===== config.mk =====
export PLATFORM = ihp-sg13g2
export DESIGN_NAME = sync_memory_unit_flat
export DESIGN_NICKNAME = d
export VERILOG_FILES = /design/src/rtl/sync_memory_unit_pkg.sv /design/src/rtl/sync_memory_unit_if.sv /design/src/rtl/sync_memory_unit_mem_clear_fsm.sv /design/src/rtl/sync_memory_unit.sv /design/src/flat_wrapper.sv
export SDC_FILE = /design/constraint.sdc
export NUM_CORES = 1
export LEC_CHECK = 0
export BUFFER_PORTS_ARGS = -buffer_cell sg13g2_buf_2
export CAP_MARGIN = 20
export CORE_MARGIN = 20
export CORE_UTILIZATION = 50
export DETAILED_ROUTE_END_ITERATION = 8
export PLACE_DENSITY = 0.75
export SETUP_SLACK_MARGIN = 0.15
export SYNTH_ARGS = -nofsm -noshare
export SYNTH_HDL_FRONTEND = slang
export SYNTH_SLANG_ARGS = --single-unit
export TNS_END_PERCENT = 100

===== constraint.sdc =====
create_clock -name clk -period 1.3 [get_ports clk]
set_input_delay 0.065 -clock clk [delete_from_list [all_inputs] [get_ports clk]]
set_output_delay 0.065 -clock clk [all_outputs]
set_load 0.02 [all_outputs]

===== src/rtl/sync_memory_unit_pkg.sv =====
// sync_memory_unit_pkg
//   Shared types and helpers for the sync_memory_unit slice: clear-sequencer
//   state encoding, access opcode values and an even-parity helper.
//   The parity helper is used only when SYNC_MEMORY_UNIT_PARITY_EN is defined.
package sync_memory_unit_pkg;

    typedef enum logic {
        IDLE  = 1'b0,
        CLEAR = 1'b1
    } state_e;

    localparam logic OP_READ  = 1'b0;
    localparam logic OP_WRITE = 1'b1;

    // Widest word the parity helper accepts; callers zero-extend, which does
    // not change the parity.
    localparam int PAR_MAX_W = 256;

    // Even parity bit: makes the total count of ones (data + bit) even.
    function automatic logic even_parity(input logic [PAR_MAX_W-1:0] data);
        return ^data;
    endfunction

endpackage


===== src/rtl/sync_memory_unit_if.sv =====
// sync_memory_unit_if
//   Access/debug bundle between the datapath bus (master) and the memory
//   unit (slave).
//   master drives : req, op, address, in_bus, clear [, inject_err]
//   slave drives  : ready, out_bus, out_valid, stored_value [, parity_err]
//   The bracketed signals exist only with SYNC_MEMORY_UNIT_PARITY_EN defined.
interface sync_memory_unit_if #(
    parameter int WIDTH  = 8,
    parameter int DEPTH  = 8,
    parameter int ADDR_W = $clog2(DEPTH)
);
    logic                   req;
    logic                   op;
    logic [ADDR_W-1:0]      address;
    logic [WIDTH-1:0]       in_bus;
    logic                   clear;
    logic                   ready;
    logic [WIDTH-1:0]       out_bus;
    logic                   out_valid;
    logic [DEPTH*WIDTH-1:0] stored_value;
`ifdef SYNC_MEMORY_UNIT_PARITY_EN
    logic                   inject_err;
    logic                   parity_err;

    modport master (
        output req, op, address, in_bus, clear, inject_err,
        input  ready, out_bus, out_valid, stored_value, parity_err
    );
    modport slave (
        input  req, op, address, in_bus, clear, inject_err,
        output ready, out_bus, out_valid, stored_value, parity_err
    );
`else
    modport master (
        output req, op, address, in_bus, clear,
        input  ready, out_bus, out_valid, stored_value
    );
    modport slave (
        input  req, op, address, in_bus, clear,
        output ready, out_bus, out_valid, stored_value
    );
`endif
endinterface


===== src/rtl/sync_memory_unit_mem_clear_fsm.sv =====
// mem_clear_fsm
//   Clear sequencer for sync_memory_unit: on clear in IDLE it walks an
//   address counter 0..DEPTH-1, one word per cycle, then returns to IDLE.
//   Ports:
//     clk, rst_n    clock, async active-low reset
//     clear_i       start sweep (looked at in IDLE only)
//     ready_o       1 in IDLE (port may accept req/clear)
//     sweep_we_o    1 while sweeping: write CLEAR_VAL at sweep_addr_o
//     sweep_addr_o  word being cleared this cycle
//
//   state | meaning
//   ------+-------------------------------------------------------------
//   IDLE  | port open; clear_i starts a sweep at counter 0
//   CLEAR | word[counter] cleared each edge; leaves after word DEPTH-1
module mem_clear_fsm
    import sync_memory_unit_pkg::*;
#(
    parameter int DEPTH  = 8,
    parameter int ADDR_W = $clog2(DEPTH)
) (
    input  logic              clk,
    input  logic              rst_n,
    input  logic              clear_i,
    output logic              ready_o,
    output logic              sweep_we_o,
    output logic [ADDR_W-1:0] sweep_addr_o
);
    localparam logic [ADDR_W-1:0] LAST_ADDR = ADDR_W'(DEPTH - 1);

    state_e            state_q;
    logic [ADDR_W-1:0] cnt_q;

    always_ff @(posedge clk or negedge rst_n) begin
        if (!rst_n) begin
            state_q <= IDLE;
            cnt_q   <= '0;
        end else begin
            unique case (state_q)
                IDLE: begin
                    if (clear_i) begin
                        state_q <= CLEAR;
                        cnt_q   <= '0;
                    end
                end
                CLEAR: begin
                    if (cnt_q == LAST_ADDR) begin
                        state_q <= IDLE;
                        cnt_q   <= '0;
                    end else begin
                        cnt_q <= cnt_q + ADDR_W'(1);
                    end
                end
            endcase
        end
    end

    assign ready_o      = (state_q == IDLE);
    assign sweep_we_o   = (state_q == CLEAR);
    assign sweep_addr_o = cnt_q;

endmodule


===== src/rtl/sync_memory_unit.sv =====
// sync_memory_unit
//   DEPTH x WIDTH synchronous memory with a single shared read/write port,
//   registered read data with a one-cycle valid strobe, a built-in clear
//   sweep and a flat debug view of every stored word.
//   Ports:
//     clk, rst_n  clock, async active-low reset (all words reset to 0)
//     bus         sync_memory_unit_if.slave: req/op/address/in_bus/clear in,
//                 ready/out_bus/out_valid/stored_value out
//   Optional: SYNC_MEMORY_UNIT_PARITY_EN adds a per-word even-parity bit,
//   bus.inject_err (store parity inverted on write) and bus.parity_err
//   (flagged with out_valid on a mismatching read).
module sync_memory_unit
    import sync_memory_unit_pkg::*;
#(
    parameter int               WIDTH     = 8,
    parameter int               DEPTH     = 8,
    parameter int               ADDR_W    = $clog2(DEPTH),
    parameter logic [WIDTH-1:0] CLEAR_VAL = {WIDTH{1'b0}}
) (
    input logic              clk,
    input logic              rst_n,
    sync_memory_unit_if.slave bus
);
    localparam logic [ADDR_W:0] DEPTH_EXT = (ADDR_W + 1)'(DEPTH);

    logic              ready;
    logic              sweep_we;
    logic [ADDR_W-1:0] sweep_addr;

    mem_clear_fsm #(
        .DEPTH (DEPTH),
        .ADDR_W(ADDR_W)
    ) u_clear_fsm (
        .clk         (clk),
        .rst_n       (rst_n),
        .clear_i     (bus.clear),
        .ready_o     (ready),
        .sweep_we_o  (sweep_we),
        .sweep_addr_o(sweep_addr)
    );

    logic [WIDTH-1:0] mem_q [DEPTH];
    logic [WIDTH-1:0] out_bus_q;
    logic [WIDTH-1:0] out_bus_d;
    logic             out_valid_q;
    logic             in_range;
    logic             wr_acc;
    logic             rd_acc;

    // Only matters for non-power-of-two DEPTH; otherwise constant 1.
    assign in_range = ({1'b0, bus.address} < DEPTH_EXT);

    // clear wins over a same-cycle req, which is dropped.
    assign wr_acc = ready & ~bus.clear & bus.req & (bus.op == OP_WRITE) & in_range;
    assign rd_acc = ready & ~bus.clear & bus.req & (bus.op == OP_READ);

    // Out-of-range reads still complete, returning zero.
    assign out_bus_d = rd_acc ? (in_range ? mem_q[bus.address] : '0) : out_bus_q;

    always_ff @(posedge clk or negedge rst_n) begin
        if (!rst_n) begin
            for (int j = 0; j < DEPTH; j++) begin
                mem_q[j] <= '0;
            end
            out_bus_q   <= '0;
            out_valid_q <= 1'b0;
        end else begin
            out_bus_q   <= out_bus_d;
            out_valid_q <= rd_acc;
            if (sweep_we) begin
                mem_q[sweep_addr] <= CLEAR_VAL;
            end else if (wr_acc) begin
                mem_q[bus.address] <= bus.in_bus;
            end
        end
    end

`ifdef SYNC_MEMORY_UNIT_PARITY_EN
    function automatic logic word_parity(input logic [WIDTH-1:0] d);
        logic [PAR_MAX_W-1:0] ext;
        ext            = '0;
        ext[WIDTH-1:0] = d;
        return even_parity(ext);
    endfunction

    logic par_q [DEPTH];
    logic parity_err_q;

    always_ff @(posedge clk or negedge rst_n) begin
        if (!rst_n) begin
            // Parity of an all-zero word is 0, consistent with the data reset.
            for (int j = 0; j < DEPTH; j++) begin
                par_q[j] <= 1'b0;
            end
            parity_err_q <= 1'b0;
        end else begin
            parity_err_q <= rd_acc & in_range &
                            (par_q[bus.address] != word_parity(mem_q[bus.address]));
            if (sweep_we) begin
                par_q[sweep_addr] <= word_parity(CLEAR_VAL);
            end else if (wr_acc) begin
                par_q[bus.address] <= word_parity(bus.in_bus) ^ bus.inject_err;
            end
        end
    end

    assign bus.parity_err = parity_err_q;
`endif

    assign bus.ready     = ready;
    assign bus.out_bus   = out_bus_q;
    assign bus.out_valid = out_valid_q;

    for (genvar g = 0; g < DEPTH; g++) begin : g_flat
        assign bus.stored_value[g*WIDTH +: WIDTH] = mem_q[g];
    end

endmodule


===== src/flat_wrapper.sv =====
// flat-port wrapper written by rule: the top's interface ports become plain ports
module sync_memory_unit_flat import sync_memory_unit_pkg::*;
#(
    parameter int               WIDTH     = 8,
    parameter int               DEPTH     = 8,
    parameter int               ADDR_W    = $clog2(DEPTH),
    parameter logic [WIDTH-1:0] CLEAR_VAL = {WIDTH{1'b0}}
)
  (clk, rst_n, bus_req, bus_op, bus_address, bus_in_bus, bus_clear, bus_ready, bus_out_bus, bus_out_valid, bus_stored_value);
  sync_memory_unit_if #(.WIDTH(WIDTH), .DEPTH(DEPTH), .ADDR_W(ADDR_W)) bus_i ();
  input logic clk;
  input logic rst_n;
  input wire logic [$bits(bus_i.req)-1:0] bus_req;
  input wire logic [$bits(bus_i.op)-1:0] bus_op;
  input wire logic [$bits(bus_i.address)-1:0] bus_address;
  input wire logic [$bits(bus_i.in_bus)-1:0] bus_in_bus;
  input wire logic [$bits(bus_i.clear)-1:0] bus_clear;
  output wire logic [$bits(bus_i.ready)-1:0] bus_ready;
  output wire logic [$bits(bus_i.out_bus)-1:0] bus_out_bus;
  output wire logic [$bits(bus_i.out_valid)-1:0] bus_out_valid;
  output wire logic [$bits(bus_i.stored_value)-1:0] bus_stored_value;
  assign bus_i.req = bus_req;
  assign bus_i.op = bus_op;
  assign bus_i.address = bus_address;
  assign bus_i.in_bus = bus_in_bus;
  assign bus_i.clear = bus_clear;
  assign bus_ready = bus_i.ready;
  assign bus_out_bus = bus_i.out_bus;
  assign bus_out_valid = bus_i.out_valid;
  assign bus_stored_value = bus_i.stored_value;
  sync_memory_unit #(.WIDTH(WIDTH), .DEPTH(DEPTH), .ADDR_W(ADDR_W), .CLEAR_VAL(CLEAR_VAL)) u_core (.clk(clk), .rst_n(rst_n), .bus(bus_i));
endmodule

* Word level (Yosys, flattened, before mapping) *
Index checks and enable logic that the tools add are counted.

operators by class
  $lt $le $gt $ge = 4
  shift operators = 0
  add/sub/neg operators = 1
  multiply operators = 0
  div/mod/pow operators = 0
  mux-type cells = 16
  bitwise logic cells = 11
  reduce and logical (&&, ||, !) cells = 3
  equal/unequal tests = 2

operators with widths
  kind                                                                  count
  64-bit two-way mux                                                    2
  64-bit bitwise AND                                                    1
  64-bit bitwise mux                                                    1
  64-bit NOT                                                            1
  8-bit demux with 3-bit select                                         2
  8-bit two-way mux                                                     4
  8-bit binary-select mux with 3-bit select                             1
  4-bit greater-or-equal comparator, second input constant              2
  4-bit by 1-bit < comparator with 1-bit output, second input constant  2
  3-bit NOT with 4-bit output                                           2
  3-bit two-way mux                                                     2
  3-bit case mux with 2 select lines                                    1
  1-bit bitwise AND                                                     4
  3-bit by 1-bit adder with 3-bit output, second input constant         1
  3-bit == test, second input constant                                  1
  1-bit NOT                                                             3
  1-bit logical AND                                                     2
  1-bit two-way mux                                                     2
  2-bit != test, second input constant                                  1
  1-bit case mux with 2 select lines                                    1
  2-bit nonzero test                                                    1

storage, ports and cells
  memories kept = 0
  flip-flop bits (word level) = 77
  input bits = 16
  word-level logic and storage cells = 49
  latch bits = 0
  output and inout bits = 74
  memory bits (read-only) = 0
  RAM bits = 0

* Depth between registers and ports, before layout *
Gate-level depths: netlist of run 1.

  depth in word-level cells = 8
  mapped depth = 7
  mapped depth without buffers = 4

* Hierarchy *
Synthesis of run 1 repeated with hierarchy kept, for this count alone.

second synthesis, totals
  cell total of the unflattened synthesis = 419
  area total of the unflattened synthesis = 7219.1 sq um

by module, submodules not included
  module            cells an instance  area an instance (sq um)  times used
  sync_memory_unit  401                6899.8                    1
  mem_clear_fsm     18                 319.3                     1

* Least setup slack after synthesis of run 1 *
No wires, ideal clock.

  kind = reg-to-reg
  start = register u_core.u_clear_fsm.state_q (netlist: u_core.u_clear_fsm.sweep_we_o)
  end = register u_core.mem_q (netlist bit u_core.bus.stored_value[46])
  required time = 1173 ps
  stages on the path, launching flop included = 8
  clock period less this slack = 1086 ps
  slack = 214 ps
  data arrival time = 959 ps
  cells stage by stage = dfrbpq_1 -> buf_8 -> or2_1 -> buf_4 -> nor4_2 -> buf_8 -> nand2_1 -> o21ai_1

on the way
  word-level cells in the longest chain between the ends = 5
  elaborated cells on any way between the ends = 6
  classes of those cells = mux (1); bitwise (4); reduce/logical (1)

RTL lines
  item                                 RTL line                              source
  from (decl)                          sync_memory_unit_mem_clear_fsm.sv:30  state_e state_q;
  from (signal assigned)               sync_memory_unit_mem_clear_fsm.sv:35  state_q <= IDLE;
  from (signal assigned)               sync_memory_unit_mem_clear_fsm.sv:41  state_q <= CLEAR;
  from (signal assigned)               sync_memory_unit_mem_clear_fsm.sv:47  state_q <= IDLE;
  1-bit NOT                            n/a
  1-bit bitwise AND (3 in series)      sync_memory_unit.sv:54                assign wr_acc = ready & ~bus.clear & bus.req & (bus.op == OP_WRITE) & in_range;
  2-bit nonzero test (no source line)  n/a
  to (signal, indexed assignment)      sync_memory_unit.sv:73                mem_q[bus.address] <= bus.in_bus;
  to (decl)                            sync_memory_unit.sv:42                logic [WIDTH-1:0] mem_q [DEPTH];

Parallel ways exist; a longest one is shown, timed or not.
A chain may end at the register's enable or synchronous reset.

* Worst setup path after layout of run 1 *
  start = register u_core.u_clear_fsm.state_q (netlist: u_core.u_clear_fsm.sweep_we_o)
  end = register u_core.mem_q (netlist bit u_core.bus.stored_value[28])

The elaborated chain is that of the path after synthesis.

==> results.md, run 1 <==
- The initial core utilization is 51.8%.
- The final sum of negative setup slack is 0 ps.
- The I/O pin count is 90.
- Summing the areas of all compound-gate instances in the mapped netlist gives 14.2% of the synthesized area.
- Setup repair after global routing could not meet its margin everywhere.
- The total count of hold-check failures in the final report was 0.
- Traced cell by cell, the critical path runs through or2_1 > buf_2 > nor4_2 > buf_2 > nand2_1 > o21ai_1.
- Setup violations remaining at the end of the flow were counted as 0.
- The class of the worst hold path is in2reg.
- In the routed layout, each cell is associated on average with a via count of 6.28.
- The initial antenna violation count is 0.
- Data arrives at the worst endpoint at 1340 ps.
- The flow ran to the end, but the final reports show violations.
- After synthesis, the share of cell area in mux cells is 7.55%.
- The number of buffers inserted during clock tree synthesis is 17.
- The start point of the critical path is u_core.u_clear_fsm.sweep_we_o$_DFF_PN0_.
- The maximum net fanout on the critical path is 8.
- The cell count after synthesis is 437.
- On the final layout, the worst clock skew is 5.51 ps.
- The fraction of final layout cells sized beyond drive strength 1 is 23.2%.
- The clock drives 77 sinks.
- The critical path is of the reg2reg type.
- Summing the areas of all and, or, nand and nor instances in the mapped netlist gives 19.1% of the synthesized area.
- In this design, the stage delay of the slowest critical-path cell is 200 ps.
- The number of routed nets with antenna violations is 0.
- The floorplan step set the die height to 161 um.
- Summing every instance area after synthesis gives 7310 um2.
- For the pin with the worst max-slew slack, the measured transition is 310 ps.
- The tightest hold margin is 82.2 ps.
- The die footprint is 25900 um2.
- The detailed router placed 3769 vias in this run.
- The total wirelength of the detailed-routed design is 17.8 mm.
- Across every metal layer, demand over resource in global routing totals 9.30%.
- A synthesized cell averages 16.7 um2.
- The clock tree from TritonCTS is done.
- The number of nets handed over by synthesis was 453.
- The startpoint of the worst register-to-register path is u_core.u_clear_fsm.sweep_we_o$_DFF_PN0_.
- After synthesis, the netlist uses 26 different library cells.
- The cell area after layout is 8960 um2.
- The global-route congestion overflow total is 0.
- STA puts the critical path data required time at 1510 ps.
- The congestion estimate from routability-driven global placement came to 0.558.
- In this run, synthesis produced a sequential element count of 77.
- In this run the deepest clock path goes through 2 buffers.
- The average detailed-routed wire length per instance is 29.7 um.
- At the later pin of the worst-skew pair, clock insertion delay measures 340 ps.
- The predominant post-synthesis flop cell is sg13g2_dfrbpq_1.
- For this run, the top clock speed supported by timing is 889 MHz.
- Entering global routing, the biggest net connects 17 pins.
- The cell family contributing the most delay on the critical path is simple AND/OR/NAND/NOR gates.
- Summed over all cells, the static leakage comes to 377 nW.
- CTS placed an instance of sg13g2_buf_4 at the clock tree root.
- The final reports fail on max-fanout violations.
- The via count of the first global-routing pass is 3653.
- The total cell area at the placement stage is 8260 um2.
- The cell with the largest stage delay on the worst path is sg13g2_nor4_2.
- The area used by multi-input combinational logic is 3040 um2.
- The max-fanout violation count is 1.
- In the routed design, unresolved DRC markers number 0.
- The estimated wirelength of the detail-placed design is 14.1 mm.
- For this run, the detailed router's first-pass iteration total came to 5.
- Dividing total power by cell area gives a power density of 933 nW/um2.
- The standard-cell row count is 31.
- The first global-routing pass estimated 26.3 mm of wire.
- The fraction of the cycle the final worst path needs is 86.5%.
- The iteration-0 DRC count of the detailed router is 213.
- The remaining max-slew budget at the tightest pin is 87.6%.
- Across the placement rows, the number of tap cells is 0.
- The combined flip-flop and latch cell area is 3770 um2.
- The xor-xnor portion of the synthesized cell area is 0.397%.
- The number of filler cells placed in the layout is 731.
- The repair_antennas step left the layout with diodes totalling 0.
- Sequential cells were found to cover 51.6% of the synthesized design area.
- The horizontal die dimension is 161 um.
- The final cell count without fillers is 600.
- The number of buffer and inverter instances along the worst setup path is 2.
- The cell seen most often among critical-path stages is sg13g2_buf_2.
- The number of warning messages in the yosys log is 1.
- The main combinational cell family by area after synthesis is simple AND/OR/NAND/NOR gates.
- The net count of the finished layout is 615.
- From synthesis to final layout, the design area changed by 22.7%.
- The tool flagged a number of max-cap violations equal to 0.
- The number of placed instances, taps included, is 561.
- The clock input transition at the sequential cells of the worst setup and hold paths is 30 ps.
- STA classifies the critical path startpoint as a register.
- The worst setup path is captured at a register.
- The area of the core is 14100 um2.
- The worst vdd rail ir drop is 21200 uV.
- The final count of pins violating max slew is 0.
- The H-tree generated during clock tree synthesis spans 4 levels.
- Port buffering added 89 buffers.
- The worst path needs 1120 ps of the cycle, external delays included.
- The worst min-delay path startpoint is bus_req.
[cells in the final DEF, fill, tap and decap left out, drive strengths merged, types with 4 or more instances in the layout]
cell,count
buf,178
nand2,128
dfrbpq,77
o21ai,68
inv,32
mux2,22
a22oi,14
nor2,12
dlygate4sd3,10
a21o,8
a221oi,8
nor4,7
nand3,6
a21oi,6
nor2b,6
and2,4
mux4,4
[repair_timing]
action | 4_1_cts | 5_1_grt
hold buffers | 10 | 0
resized for setup | 1 | 17
setup endpoints to repair | 2 | 56
hold endpoints to repair | 28 | 0
pin swaps | 0 | 4
setup buffers | 0 | 9
[worst register-to-register path: cells and delay by family, from the launching register on]
| family | cells | stage delay (ps) |
|---|---|---|
| flops | 1 | 190 |
| compound gates | 1 | 50 |
| simple gates | 3 | 440 |
| buf+inv | 2 | 320 |
[per-layer routing]
metal	wire [um]	up-vias	global-route usage, %
Metal1	-	1870	-
Metal3	7960	139	14.5
Metal2	8830	1755	23.1
Metal4	957	5	0.703
Metal5	53	-	0
[stage by stage]
| stage | power [mW] | setup slack, ps | util (%) |
|---|---|---|---|
| final | 8.37 | 176 | 63.5 |
| after global routing | 8.74 | 139 | 63.5 |
| after floorplan | 5.80 | 214 | - |
| after global placement | 6.74 | 144 | 58.5 |
| after CTS | 8.36 | 157 | 62.6 |
| after detailed placement | 6.81 | 147 | 58.5 |
[power breakdown]
group | internal [mW] | total [mW] | switching [mW]
registers | 4.20 | 4.62 | 0.419
clock network | 0.935 | 1.55 | 0.618
logic | 0.883 | 2.19 | 1.31
[layout make-up]
cell class / instances / share of cell area (%)
Clock buffer: 17 / 4.37
Clock inverter: 3 / 0.182
Inverter: 29 / 1.76
Timing Repair Buffer: 171 / 17.7
Sequential cell: 77 / 42.1
Multi-Input combinational cell: 303 / 33.9
[path summary, 6_finish.rpt]
path                                                      endpoint  cells after the start  slack, ps
hold reg to reg                  u_core.bus.out_bus[4]$_DFFE_PN0P_                      2        280
hold / removal                   u_core.bus.out_bus[3]$_DFFE_PN0P_                      3         80
setup reg to reg           u_core.bus.stored_value[28]$_DFFE_PN0P_                      6        180
setup / recovery           u_core.bus.stored_value[28]$_DFFE_PN0P_                      6        180
min in group asynchronous  u_core.bus.stored_value[27]$_DFFE_PN0P_                      2        320
max in group asynchronous  u_core.bus.stored_value[21]$_DFFE_PN0P_                      4        550
[registers in the layout, summed over array words and instances (netlist names)]
signal,flops
u_core.bus.out_bus,8
u_core.bus.out_valid,1
u_core.bus.stored_value,64
u_core.u_clear_fsm.sweep_addr_o,3
u_core.u_clear_fsm.sweep_we_o,1
[logic make-up after synthesis]
kind of cell	Yosys count
simple gates	171
buf+inv	57
flops	77
mux	26
compound gates	104
xor+xnor	2
[cell usage after synthesis, types with 6 or more instances]
cell	count	share of area, %
sg13g2_nand2_1	127	13
sg13g2_dfrbpq_1	77	52
sg13g2_o21ai_1	68	8.4
sg13g2_inv_1	29	2.2
sg13g2_mux2_1	22	5.5
sg13g2_a22oi_1	14	2.1
sg13g2_buf_1	14	1.4
sg13g2_nor2_1	12	1.2
sg13g2_a21o_1	8	1.4
sg13g2_a221oi_1	8	1.6
sg13g2_buf_8	8	2.6
sg13g2_nor4_2	7	2.1
sg13g2_a21oi_1	6	0.75
sg13g2_nand3_1	6	0.75
sg13g2_nor2b_1	6	0.75
Power figures use the tool's default switching activity.
==> run 2, diff against run 1 <==
--- a/config.mk
+++ b/config.mk
@@ -5,6 +5,7 @@
 export SDC_FILE = /design/constraint.sdc
 export NUM_CORES = 1
 export LEC_CHECK = 0
+export ABC_AREA = 1
 export BUFFER_PORTS_ARGS = -buffer_cell sg13g2_buf_2
 export CAP_MARGIN = 20
 export CORE_MARGIN = 20
==> run 2 against run 1 <==
Compared with the run above:
- the flow still finishes with violations (max-fanout violations)
- routed wire length shrank 4.9%
- sequential share of layout area rose by 1.8 points
- power down 27%
- non-clock buffer count is 26 lower
- maximum frequency up 5.4%
- clock skew is 1.2 ps lower
- cell area is 4.0% lower
- first-iteration DRC count decreased by 0.47%
- critical endpoint is now u_core.bus.stored_value[57]$_DFFE_PN0P_
- critical path depth up 4
- worst setup slack gained 58 ps
- sequential power fell by 22%
- core utilization up 0.74 points
==> results.md, run 2 <==
- The run finished, with violations left.
- The final reports fail on max-fanout violations.
- The remaining max-slew budget at the tightest pin is 85.7% (-1.9 points).
- The total Metal4 wirelength after detailed routing is 701 um (-27%).
- The via density per instance is 5.84 (-7.1%).
- The xor-xnor portion of the synthesized cell area came to 0% (-0.40 points).
- The total via count in the routed design is 3683 (-2.3%).
- The worst vdd rail ir drop is 14400 uV (-32%).
- The synthesized design spends more area on one cell type than any other, namely sg13g2_dfrbpq_1.
- The number of setup violations in the final report is 0 (unchanged).
- The last weighted congestion value of the routability-driven placer is 0.532 (-4.6%).
- The final sum of negative setup slack is 0 ps (unchanged).
- The average detailed-routed wire length per instance is 26.8 um (-9.6%).
- The share of power burned in the clock network is 25.6% (+7.0 points).
- The startpoint type of the worst setup path is a register.
- The horizontal die dimension is 159 um (-1.4%).
- The fraction of the cycle the final worst path needs was 82.1% (-4.4 points).
- The top cell type's share of synthesized area was 53.7% (+2.0 points).
- In the layout the commonest cells are sg13g2_nand2_1, sg13g2_buf_2, sg13g2_dfrbpq_1.
- Setup repair after global routing left no endpoint under its margin.
- In the post-synthesis netlist, the cell with the most instances is sg13g2_nand2_1.
- The final-stage net count was 646 (+5.0%).
- The global-route congestion overflow total came to 0 (unchanged).
- The highest attainable clock frequency came to 937 MHz (+5.4%).
- The max-fanout violation count was 1 (unchanged).
- The register bit count reported by yosys is 77 (unchanged).
- The final count of pins violating max slew was 0 (unchanged).
- The kind of end point of the critical path is a register.
- The time the final worst path needs with I/O delays and setup is 1070 ps (-57.5 ps).
- The final cell count without fillers came to 631 (+5.2%).
- The clock insertion delay at the later pin of the skew report is 340 ps (about the same).
- The I/O pin count is 90 (unchanged).
- The initial core utilization came to 52.5% (+0.74 points).
- The global-route usage over all layers is 9.13% (-0.17 points).
- The post-synthesis sequential area ratio is 53.7% (+2.0 points).
- The final setup slack of the worst path was 233 ps (+57.5 ps).
- The synthesized area per cell was 14.5 um2 (-13%).
- The die height is 159 um (-1.4%).
- The cell count after synthesis is 484 (+11%).
- The clock skew is 4.27 ps (-1.24 ps).
- The deepest level of the CTS H-tree is 4 (unchanged).
- The Metal3 wire length is 7.48 mm (-6.0%).
- The wire length on Metal2 was 8.71 mm (-1.3%).
- The total wirelength of the detailed-routed design is 16.9 mm (-4.9%).
- The count of antenna diodes in the layout is 0 (unchanged).
- The share of synthesized cell area in and, or, nand and nor gates is 29.8% (+11 points).
- The distinct cell type count of the synthesized netlist is 21 (-19%).
- The iteration-0 DRC count of the detailed router is 212 (-0.47%).
- The clock tree buffer depth came to 2 (unchanged).
- The DRC violations left came to 0 (unchanged).
- The via count of the first global-routing pass was 3750 (+2.7%).
- The power share of the combinational group was 15.2% (-11 points).
- The number of sinks handled by clock tree synthesis is 77 (unchanged).
- The power share of the sequential group is 59.2% (+4.0 points).
- The complex-gate fraction of the synthesized area is 8.90% (-5.3 points).
- The net switching share of the total power came to 22.0% (-6.1 points).
- Leaving out fill and tap cells, the most frequent cell in the layout is sg13g2_nand2_1.
- In the synthesized netlist the dominant register cell turns out to be sg13g2_dfrbpq_1.
- The well tap count is 0 (unchanged).
- The worst endpoint data arrival time is 1280 ps (-60 ps).
- The largest net degree at the start of global routing was 17 (unchanged).
- The number of max-capacitance violations reported is 0 (unchanged).
- The wire length of the first global-routing pass is 25.9 mm (-1.6%).
- The mux contribution to synthesized area is 0% (-7.5 points).
- The maximum net fanout on the critical path is 8 (unchanged).
- The initial antenna violation count is 0 (unchanged).
- TritonCTS built the clock tree.
- The number of warning messages in the yosys log came to 1 (unchanged).
- Ranked by total cell area, the synthesized netlist is headed by sg13g2_dfrbpq_1, sg13g2_nand2_1, sg13g2_o21ai_1.
- The reported leakage power is 346 nW (-8.2%).
- The commonest cells after synthesis are sg13g2_nand2_1, sg13g2_dfrbpq_1, sg13g2_o21ai_1.
- The total count of hold-check failures in the final report came to 0 (unchanged).
- The main combinational cell family by area after synthesis is simple AND/OR/NAND/NOR gates.
- The estimated wirelength of the detail-placed design was 13.4 mm (-5.2%).
- The transition at the pin with the smallest max-transition slack is 358 ps (+47.7 ps).
- The class of the worst hold path is in2async.
- The number of flip-flops under the largest register name is 64 (unchanged).
- The area of the core came to 13400 um2 (-5.2%).
- The standard-cell row count came to 30 (-3.2%).
- The overall power consumption was 6.09 mW (-27%).
- The total cell area at the placement stage is 7920 um2 (-4.1%).
- The cell count after placement is 594 (+5.9%).
- The net count of the mapped netlist is 500 (+10%).
- The count of port buffers added during placement is 89 (unchanged).
- The number of buffers inserted during clock tree synthesis is 17 (unchanged).
- The detailed-routing iteration count for the pre-antenna-repair pass came to 5 (unchanged).
- The cell area after layout was 8600 um2 (-4.0%).
- Relative to the synthesized area, the layout overhead comes to 22.4%.
- The number of routed nets with antenna violations is 0 (unchanged).
- The critical path in this run is classified as reg2reg.
- The switching power of the nets is 1.34 mW (-43%).
- The end-of-flow core utilization is 64.2% (+0.74 points).
- The fraction of final layout cells sized beyond drive strength 1 came to 22.5% (-0.66 points).
- The tightest hold margin is 84.7 ps (+2.45 ps).
- The critical path data required time was 1520 ps (about the same).
- The power density normalized to cell area is 708 nW/um2 (-24%).
- The worst slack at placement came to 49.2 ps (-97.6 ps).
- The cell area after synthesis is 7030 um2 (-3.8%).
- The clock tree root buffer cell is sg13g2_buf_4.
- The die footprint is 25100 um2 (-2.9%).
- The clock input transition at the sequential cells of the worst setup and hold paths is 30 ps (about the same).
- The internal power summed over all cells is 4.75 mW (-21%).
## run 2: cell types whose count changed after synthesis, sizes merged, moves of 11 or more
cell,change
mux2,-22
nor3,+14
nor2,+42
inv,+31
nand3,+45
a22oi,-12
nor2b,+11
## run 2: repair_timing
item / in CTS / in global routing
gates cloned: 0 / 0
setup buffers: 1 / 7
pin swaps: 1 / 2
hold endpoints to repair: 28 / 0
setup endpoints to repair: 24 / 65
hold buffers: 9 / 0
resized for setup: 2 / 14
## run 2: kinds of logic after synthesis
family | count (synthesis)
flops | 77
simple gates | 261
compound gates | 68
buf+inv | 78
## run 2: routing by layer
metal   part of all wire (%)  track usage [%]
Metal2                    51             22.3
Metal3                    44             14.8
Metal4                   4.1            0.250
Metal5                  0.15                0
## run 2: worst paths after layout
check                                                        start                                      end  slack [ps]  cells past startpoint
setup / recovery           u_core.u_clear_fsm.sweep_we_o$_DFF_PN0_  u_core.bus.stored_value[57]$_DFFE_PN0P_         230                     10
max in group asynchronous                                    rst_n  u_core.bus.stored_value[11]$_DFFE_PN0P_         890                      3
hold reg to reg                  u_core.bus.out_bus[5]$_DFFE_PN0P_        u_core.bus.out_bus[5]$_DFFE_PN0P_         290                      2
hold / removal                                               rst_n  u_core.bus.stored_value[46]$_DFFE_PN0P_          80                      2
min in group clk                                           bus_req           u_core.bus.out_valid$_DFF_PN0_         110                      4
setup reg to reg           u_core.u_clear_fsm.sweep_we_o$_DFF_PN0_  u_core.bus.stored_value[57]$_DFFE_PN0P_         230                     10
## run 2: area by class of cell
cell class | instances | area (um2)
Clock inverter | 3 | 16.3
Fill cell | 703 | 4790
Multi-Input combinational cell | 329 | 2730
Inverter | 60 | 339
Sequential cell | 77 | 3770
Timing Repair Buffer | 145 | 1350
Clock buffer | 17 | 392
## run 2: power groups by stage
| stage | clock network [mW] | logic [mW] | registers, mW |
|---|---|---|---|
| 2_1_floorplan | 0 | 0.458 | 3.69 |
| 3_3_place_gp | 0 | 0.842 | 3.63 |
| 3_5_place_dp | 0 | 0.858 | 3.64 |
| 4_1_cts | 1.57 | 0.886 | 3.60 |
| 5_1_grt | 1.67 | 1.02 | 3.62 |
| 6_report | 1.56 | 0.926 | 3.61 |
## run 2: critical path, cell delays in order, from the launching register on
cell	delay [ps]
sg13g2_dfrbpq_2	220
sg13g2_nor2_2	80
sg13g2_nand3_1	100
sg13g2_buf_2	130
sg13g2_inv_4	50
sg13g2_nand2_2	60
sg13g2_nand2_1	50
sg13g2_nand2_2	60
sg13g2_buf_2	110
sg13g2_nand2_1	40
sg13g2_nand2_1	40
